<file path="src/rtl/shift_right_seq.sv">
// -----------------------------------------------------------------------------
// shift_right_seq
//   Multi-cycle right shifter for the RV32 execute stage (SRL/SRLI, SRA/SRAI).
//   Shifts one bit position per clock. The final result is registered on
//   `out` and held until the next operation completes.
//
//   Handshake: a request is accepted on a rising edge where ready=1 and
//   start=1. A, B and arith are latched on that edge and may change freely
//   afterwards. start is ignored (not queued) while ready=0. done pulses for
//   exactly one cycle, in the cycle B+1 clocks after the accept edge. done and
//   ready are never high together.
//
//   Optional build macro: SHR_FAST_EN
//     When defined, a SHIFT cycle with cnt>=4 shifts by 4 and subtracts 4
//     from cnt. Results are identical; only the latency shrinks to
//     floor(B/4) + (B mod 4) + 1 cycles.
//
//   Parameters:
//     WIDTH   data width (default 32)
//     SHAMT_W shift-amount width (default 5); 2**SHAMT_W must equal WIDTH
//
//   Ports:
//     clk    rising-edge clock
//     rst_n  synchronous active-low reset
//     start  request, accepted only while ready=1
//     arith  1 = sign fill, 0 = zero fill (latched at accept)
//     A      operand (latched at accept)
//     B      shift amount (latched at accept)
//     ready  high in IDLE
//     busy   high in SHIFT or DONE
//     done   one-cycle pulse; out holds the new result
//     out    registered result
// -----------------------------------------------------------------------------
module shift_right_seq #(
  parameter int WIDTH   = 32,
  parameter int SHAMT_W = 5
) (
  input  logic               clk,
  input  logic               rst_n,
  input  logic               start,
  input  logic               arith,
  input  logic [WIDTH-1:0]   A,
  input  logic [SHAMT_W-1:0] B,
  output logic               ready,
  output logic               busy,
  output logic               done,
  output logic [WIDTH-1:0]   out
);

  typedef enum logic [1:0] {
    S_IDLE  = 2'd0,
    S_SHIFT = 2'd1,
    S_DONE  = 2'd2
  } state_t;

  state_t             state;
  logic [WIDTH-1:0]   acc;
  logic [SHAMT_W-1:0] cnt;
  logic               sign;

  // Value of acc/cnt after the current SHIFT cycle. Computed once so the
  // final SHIFT cycle can load `out` directly, making out valid while done=1.
  logic [WIDTH-1:0]   nxt_acc;
  logic [SHAMT_W-1:0] nxt_cnt;

  always_comb begin
    nxt_acc = {sign, acc[WIDTH-1:1]};
    nxt_cnt = cnt - SHAMT_W'(1);
`ifdef SHR_FAST_EN
    if (cnt >= SHAMT_W'(4)) begin
      nxt_acc = {{4{sign}}, acc[WIDTH-1:4]};
      nxt_cnt = cnt - SHAMT_W'(4);
    end
`endif
  end

  // Single FSM block; ready/busy/done are registered alongside the state so
  // they change only on clock edges.
  always_ff @(posedge clk) begin
    if (!rst_n) begin
      state <= S_IDLE;
      acc   <= '0;
      cnt   <= '0;
      sign  <= 1'b0;
      out   <= '0;
      ready <= 1'b1;
      busy  <= 1'b0;
      done  <= 1'b0;
    end else begin
      case (state)
        S_IDLE: begin
          if (start) begin
            acc   <= A;
            cnt   <= B;
            sign  <= arith & A[WIDTH-1];
            ready <= 1'b0;
            busy  <= 1'b1;
            if (B == '0) begin
              // Zero shift: result is the operand itself, go straight to DONE.
              state <= S_DONE;
              out   <= A;
              done  <= 1'b1;
            end else begin
              state <= S_SHIFT;
            end
          end
        end

        S_SHIFT: begin
          acc <= nxt_acc;
          cnt <= nxt_cnt;
          if (nxt_cnt == '0) begin
            state <= S_DONE;
            out   <= nxt_acc;
            done  <= 1'b1;
          end
        end

        S_DONE: begin
          // acc already equals out here; reloading keeps the two consistent.
          out   <= acc;
          state <= S_IDLE;
          ready <= 1'b1;
          busy  <= 1'b0;
          done  <= 1'b0;
        end

        default: begin
          state <= S_IDLE;
          ready <= 1'b1;
          busy  <= 1'b0;
          done  <= 1'b0;
        end
      endcase
    end
  end

endmodule

</file>
<file path="config.mk">
export PLATFORM = ihp-sg13g2
export DESIGN_NAME = shift_right_seq
export DESIGN_NICKNAME = d
export VERILOG_FILES = /design/src/rtl/shift_right_seq.sv
export SDC_FILE = /design/constraint.sdc
export NUM_CORES = 1
export LEC_CHECK = 0
export BUFFER_PORTS_ARGS = -buffer_cell sg13g2_buf_2
export CAP_MARGIN = 15
export CORE_MARGIN = 20
export CORE_UTILIZATION = 25
export DETAILED_ROUTE_END_ITERATION = 7
export HOLD_SLACK_MARGIN = 0.03
export SLEW_MARGIN = 10
export SYNTH_ARGS = -nofsm -noshare
export SYNTH_HDL_FRONTEND = slang
export SYNTH_SLANG_ARGS = --single-unit
</file>
<file path="constraint.sdc">
create_clock -name clk -period 1.5 [get_ports clk]
set_input_delay 0.075 -clock clk [delete_from_list [all_inputs] [get_ports clk]]
set_output_delay 0.075 -clock clk [all_outputs]
set_load 0.01 [all_outputs]
</file>
* After elaboration in Yosys (flattened, before gate mapping)
Cells that the tools add are included.
W data, S select, Z words.
** Storage, ports and cells
- Word-level logic and storage cells :: 47
- Bits in latches :: 0
- Memories :: 0
- Input port bits :: 41
- Output and inout port bits :: 35
- Bits in writable memories :: 0
- Memory bits (read-only) :: 0
- Flip-flop bits (word level) :: 75
** Cells by class
- Shift operators :: 0
- Eq/ne operators :: 5
- Add/subtract/negate cells :: 1
- Div/mod/pow operators :: 0
- Muxes and demuxes :: 20
- Multipliers :: 0
- Bitwise gates (word level) :: 2
- Reductions and logical operators :: 11
- Magnitude comparators :: 0
** Operators with widths (number)
- $mux W32 :: 4
- $pmux W32 S3 :: 1
- $pmux W32 S2 :: 1
- $logic_not A5 Y1 :: 2
- $pmux W5 S2 :: 1
- $reduce_and A2 Y1 :: 4
- $mux W2 :: 3
- $ne A2 B2 Y1 const B :: 3
- $pmux W1 S2 :: 3
- $mux W1 :: 5
- $mux W5 :: 1
- $sub A5 B1 Y5 const B :: 1
- $pmux W2 S2 :: 1
- $reduce_and A4 Y1 :: 1
- $reduce_and A3 Y1 :: 1
- $reduce_bool A3 Y1 :: 1
- $eq A2 B1 Y1 const B :: 1
- $eq A2 B2 Y1 const B :: 1
- $logic_not A2 Y1 :: 1
- $reduce_bool A2 Y1 :: 1
- $and A1 B1 Y1 :: 1
- $not A1 Y1 :: 1

* Logic depth before layout (Yosys ltp)
Gate-level depths: netlist of run 1.
- Depth in word-level cells :: 4
- Mapped depth :: 8
- Mapped depth without buffers :: 4

* Worst setup path after synthesis of run 1
Ideal clock, no wire load.
- Path kind :: reg-to-reg
- From :: reg cnt[0]
- To :: reg out[0]
- Data arrival time :: 0.956 ns
- Buffers on the path :: 4
- Setup slack :: 0.405 ns
- Cell stages (with the launch flop) :: 9
- Path through :: dfrbpq_1 buf_8 nor2b_2 nand4_1 buf_4 and3_1 buf_8 buf_16 a221oi_1
** On the way
- Longest elaborated chain between the ends :: 4
** Ends and longest elaborated chain
- from (decl) :: line 58 : logic [SHAMT_W-1:0] cnt;
- from (signal assigned) :: line 111 : cnt <= nxt_cnt;
- $sub A5 B1 Y5 :: line 68 : nxt_cnt = cnt - SHAMT_W'(1);
- $logic_not A5 Y1 :: line 112 : if (nxt_cnt == '0) begin
- $ne A2 B2 Y1 (no line)
- $reduce_and A4 Y1 (no line)
- to (signal assigned) :: line 114 : out <= nxt_acc;
- to (decl) :: line 47 : output logic [WIDTH-1:0] out
No other way between the ends.
A chain may end at the register's enable or synchronous reset.

* Final worst setup path of run 1
- From :: reg cnt[0]
- To :: reg out[10]
Same word-level chain as after synthesis.

==> impl_metrics.csv, run 1 <==
group,metric,value,unit
timing,drv_fanout,1,
finish,fin_nets,738,
finish,diodes,0,
critical_path,cp_slowest_cell,"dfrbpq_1",
power,leakagePower,1.26,uW
synthesis,yosys_warnings,1,
critical_path,cp.arrival,1490,ps
clock_network,cts_tree,"done",
finish,final_area,10300,um^2
timing,max_slew.worst_pin.slew,291,ps
timing,rsz0062_at_grt,"false",
clock_network,numCtsBuffers,17,
synthesis,yosys_register_bits,75,
power,p_comb_share,12.3,%
finish,drive_gt1_share,15.7,%
hold_path,min_from,"A[23]",
hold_path,hold_end,"out[23]",
synthesis,synth_common_cells,"78 x nor2_1, 75 x dfrbpq_1, 67 x o21ai_1",
power,peakVddDrop,10.7,mV
clock_network,cts_sinks,75,
hold_path,hold_class,"input pin to flip-flop",
routing,antenna_left,0,
timing,tns,0,ps
global_route,overflow,0,
critical_path,end_kind,"flip-flop",
clock_network,ctsLongestPathBuffers,2,
clock_network,cts_root_buf,"buf_8",
timing,hold_viol,0,
synthesis,yosysUniqueCellTypes,28,
power,power_frac_seq,50.0,%
die,start_util,25.7,%
critical_path,cp.required,1660,ps
critical_path,cp_common_cell,"buf_1",
place,dpl.hpwl,13000,um
critical_path,crit_type,"flip-flop to flip-flop",
synthesis,ys_seq_area_share,48.2,%
critical_path,reg2reg_depth,6,
finish,final_util,34.6,%
place,dpl-instance-area,8890,um^2
global_route,antenna_found_initial,0,
routing,drtPass1Iterations,4,
global_route,grt_pass1_wl,26100,um
die,dieArea,46100,um^2
synthesis,synth_most_common_cell,"nor2_1",
global_route,grt_pass1_vias,4032,
routing,num_vias,3823,
finish,area_growth,34.4,%
die,die_w,215,um
routing,dr.first_iter.drc_count,147,
critical_path,cp-start-kind,"flip-flop",
die,core-area,29600,um^2
timing,slew_headroom,88.4,%
timing,drv_slew,0,
die,num_rows,45,
synthesis,ys.flop_type,"dfrbpq_1",
outcome,status,"finished with violations",
clock_network,insertion_delay,300,ps
power,clock_power_share,37.7,%
die,die_h,215,um
critical_path,worstPathCellList,"nor2b_2, nand4_1, buf_1, buf_1, o21ai_1, a221oi_1",
critical_path,r2r_start,"cnt[0]",
critical_path,r2r_slack,170,ps
die,io_pins,76,
timing,setup_viol,0,
synthesis,syn_area,7630,um^2
power,internal-power,4940,uW
place,place_ws,114,ps
routing,drt_wl_total,16800,um
routing,drt-vias-per-instance,5.46,
power,switching_share,18.9,%
power,power.density,594,nW/um^2
clock_network,htree_levels,4,
synthesis,ys_top_cells_by_area,"dfrbpq_1 48%, o21ai_1 8.0%, mux2_1 7.6%",
synthesis,synth.top_cell.area_share,48.2,%
die,taps,0,
critical_path,crit_fanout,8,
timing,period_share,88.4,%
synthesis,syn_avg_cell_area,16.1,um^2
critical_path,r2r-end,"out[10]",
routing,wl_per_cell,23.9,um
timing,period_needed,1330,ps
global_route,grt_max_degree,17,
job,maxCapViolCount,0,
timing,max_freq,0.754,GHz
timing,finalClockSkew,11.4,ps
critical_path,critPathMaxStageDelay,240,ps
outcome,violations,"max-fanout violations",
clock_network,clkTransAtPathRegs,30,ps
timing,setup_ws,174,ps
synthesis,yosys.area.top_type,"dfrbpq_1",
synthesis,synth_cells,474,
power,power.switching,1150,uW
hold_path,hold_depth,3,
routing,drc_errors,0,
global_route,track_usage,5.04,%
place,finalWeightedCongestion,0.500,
finish,nFillCells,1960,
place,portBuffers,75,
## worst max-delay path: cells and delay by family (launching register included)
kind            cells  cell delay [ps]
flops               1              240
simple gates        2              350
compound gates      2              200
buf+inv             2              400
## per-layer routing
metal,vias to the layer above,share of wire (%),wire (um),global-route usage (%)
Metal5,-,0,0,0
Metal4,0,2.4,401,0.0387
Metal3,78,46,7640,8.36
Metal2,1674,52,8720,12.2
Metal1,2071,-,-,-
## registers in the layout, summed over array words and instances (netlist names)
| register | count |
|---|---|
| sign | 1 |
| out | 32 |
| cnt | 5 |
| state | 2 |
| done | 1 |
| ready | 1 |
| busy | 1 |
| acc | 32 |
## stage by stage
step                      hold slack [ps]  total power, uW  instances
after floorplan                       188             3530        548
after global placement                279             3750        642
after detailed placement              286             3760        642
after CTS                            51.5             6140        700
after global routing                 80.3             6320        700
final                                63.4             6090        700
## worst max path at each step
stage / depth (start not counted) / start / endpoint
2_1_floorplan: 8 / cnt[0] / out[0]
4_1_cts: 6 / cnt[0] / out[8]
6_report: 6 / cnt[0] / out[10]
3_5_place_dp: 6 / cnt[0] / out[8]
3_3_place_gp: 6 / cnt[0] / out[7]
5_1_grt: 5 / cnt[0] / out[16]
## placed cells by master, fill, tap and decap left out, types with 4 or more instances in the layout
cell | synthesis | final
buf_2 | 13 | 83
mux2_1 | 32 | 32
nor3_1 | 32 | 32
dfrbpq_1 | 75 | 75
o21ai_1 | 67 | 67
a21oi_1 | 12 | 12
dlygate4sd3_1 | 0 | 36
tiehi | 1 | 75
buf_8 | 2 | 4
nand2b_1 | 36 | 36
buf_1 | 23 | 47
a221oi_1 | 34 | 34
inv_1 | 39 | 44
buf_16 | 3 | 16
nor4_1 | 4 | 4
nor2_1 | 78 | 78
## layout make-up
class                           instances  area [um^2]  area share, %
Sequential cell                        75         3670           35.8
Multi-Input combinational cell        317         3250           31.7
Timing Repair Buffer                  172         1800           17.5
Clock buffer                           17          749           7.31
Tie cell                               75          544           5.31
Inverter                               39          212           2.07
Clock inverter                          5         27.2          0.265
## kinds of logic after synthesis
family | share of synthesized area [%]
buf+inv | 9.11
mux | 7.61
other cells | 0.0951
flops | 48.2
compound gates | 16.5
simple gates | 18.4
xor+xnor | 0.190
## timing repair
item | 4_1_cts | 5_1_grt
hold buffers | 36 | 0
setup endpoints to repair | 0 | 8
resized for setup | 0 | 1
setup buffers | 0 | 0
hold endpoints to repair | 36 | 0
## power by group through the flow
| stage | Combinational [uW] | Sequential (uW) | Clock, uW |
|---|---|---|---|
| final | 749 | 3040 | 2300 |
| after detailed placement | 690 | 3070 | 0 |
| after CTS | 752 | 3050 | 2340 |
| after floorplan | 485 | 3050 | 0 |
| after global routing | 837 | 3060 | 2420 |
| after global placement | 685 | 3060 | 0 |
Note: power is estimated with default switching activity, not from simulation.
==> run 2: changes to the inputs <==
CELL_PAD_IN_SITES_DETAIL_PLACEMENT = 0   (was not set)
CELL_PAD_IN_SITES_GLOBAL_PLACEMENT = 1   (was not set)
CTS_BUF_LIST = sg13g2_buf_2   (was not set)
PLACE_DENSITY_LB_ADDON = 0.1   (was not set)
SKIP_LAST_GASP = 1   (was not set)
==> run 2 against run 1 <==
  * The run still ends with max-fanout violations unresolved
  * Count of clock-buffer cells in the layout unchanged
  * Cell count increased by 0.29%
  * Flip-flop and latch count unchanged
  * Non-clock buffer count increased by 2
  * Clock skew increased by 5.9 ps
  * Sequential share of layout area increased by 1.9 points
  * Critical path depth unchanged
  * Clock power decreased by 69%
  * Wire length increased by 5.5%
  * Largest cell class unchanged
  * Largest power group unchanged
==> impl_metrics.csv, run 2 (synthesis results as in run 1) <==
group,metric,value,unit
timing,hold_slack,268,ps
global_route,grt_pass1_wl,27500,um
clock_network,htree_levels,4,
critical_path,r2r_slack,120,ps
finish,instances_no_fill,702,
timing,period_share,92.1,%
finish,fin_nets,740,
critical_path,cp.required,1730,ps
die,core-area,29600,um^2
finish,layout_common_cells,"99 x buf_2, 78 x nor2_1, 75 x dfrbpq_1, 75 x tiehi, 67 x o21ai_1",
routing,drtPass1Iterations,4,
timing,max_slew.worst_pin.slew,312,ps
finish,nFillCells,2022,
power,power.density,461,nW/um^2
die,die_w,215,um
die,die_h,215,um
timing,finalClockSkew,17.3,ps
timing,drv_slew,0,
critical_path,reg2reg_depth,6,
timing,slew_headroom,87.6,%
hold_path,min_from,"B[2]",
global_route,track_usage,5.33,%
die,num_rows,45,
clock_network,postCtsSetupRepairBufs,0,
critical_path,crit_type,"flip-flop to flip-flop",
routing,dr.first_iter.drc_count,155,
routing,drc_errors,0,
place,dpl.hpwl,13700,um
routing,wl_per_cell,25.2,um
finish,top_regs,"acc (32), out (32), cnt (5)",
finish,mostFrequentLayoutCell,"buf_2",
place,finalWeightedCongestion,0.501,
outcome,status,"finished with violations",
hold_path,hold_end,"out[23]",
timing,hold_viol,0,
finish,diodes,0,
die,io_pins,76,
clock_network,clkTransAtPathRegs,60,ps
power,peakVddDrop,4.66,mV
power,leakagePower,1.28,uW
job,maxCapViolCount,0,
timing,rsz0062_at_grt,"false",
die,start_util,25.7,%
global_route,antenna_found_initial,0,
critical_path,cp-start-kind,"flip-flop",
critical_path,r2r-end,"cnt[2]",
global_route,grt_max_degree,17,
global_route,overflow,0,
timing,drv_fanout,1,
clock_network,cts_root_buf,"buf_2",
timing,setup_viol,0,
hold_path,hold_depth,6,
clock_network,cts_tree,"done",
die,dieArea,46100,um^2
critical_path,r2r_start,"state[1]",
outcome,violations,"max-fanout violations",
place,placed_cells,638,
finish,final_util,32.9,%
routing,drt_wl_total,17700,um
clock_network,cts_sinks,75,
clock_network,ctsLongestPathBuffers,2,
place,portBuffers,75,
hold_path,hold_class,"input pin to flip-flop",
global_route,grt_pass1_vias,4158,
finish,area_growth,27.7,%
critical_path,crit_fanout,8,
timing,tns,0,ps
routing,antenna_left,0,
critical_path,end_kind,"flip-flop",
timing,max_freq,0.724,GHz
routing,drt-vias-per-instance,5.38,
finish,drive_gt1_share,15.5,%
clock_network,numCtsBuffers,17,
clock_network,insertion_delay,360,ps
critical_path,cp.arrival,1610,ps
routing,num_vias,3778,
timing,period_needed,1380,ps
die,taps,0,
## run 2: cell types whose count changed in the layout (fill, tap and decap cells not counted)
cell           delta
buf_4             -1
dlygate4sd3_1     +6
buf_2            +16
and3_2            -1
buf_16           -16
buf_1             -3
and3_1            +1
or2_2             +1
or2_1             -1
## run 2: cell type report
type	instances	area, um^2	area share, %
clock buffers	17	154	1.58
tie cells	75	544	5.59
clock inverters	5	27.2	0.279
multi-input cells	317	3260	33.4
flip-flops and latches	75	3670	37.7
inverters	39	212	2.18
repair buffers	174	1870	19.2
## run 2: what timing repair did
item | 4_1_cts | 5_1_grt
resized for setup | 0 | 1
endpoints found under the hold margin | 74 | 1
hold buffers | 41 | 1
setup endpoints to repair | 0 | 1
## run 2: worst max-delay path: stages, from the launching register on
cell and delay [ps]:
dfrbpq_1 230, buf_1 130, or2_2 230, buf_8 120, a21oi_1 80, and3_1 130
dlygate4sd3_1 360
## run 2: worst max-delay path by stage
stage	start	to	slack (ps)	cells after the start
final	state[1]	cnt[2]	120	6
after global routing	state[1]	cnt[2]	10	6
after CTS	state[1]	cnt[2]	70	6
after detailed placement	cnt[1]	out[15]	190	6
after global placement	state[1]	out[19]	220	6
after floorplan	cnt[0]	out[0]	400	8
## run 2: report_power, final
part,switching (uW),internal [uW],total [uW]
Clock,476,231,708
Sequential,95.2,2920,3010
Combinational,368,397,765
## run 2: metrics by stage
stage                     instance area (um^2)  setup WS, ps  total power [uW]
after floorplan                           8170           405              3530
after global placement                    8870           218              3770
after detailed placement                  8870           194              3770
after CTS                                 9720          66.7              4560
after global routing                      9740          11.7              4720
final                                     9740           119              4490
## run 2: per-layer routing
layer   wire length [um]  GRT usage, %
Metal2              9250          12.7
Metal5                 3             0
Metal4               233             0
Metal3              8200          8.97
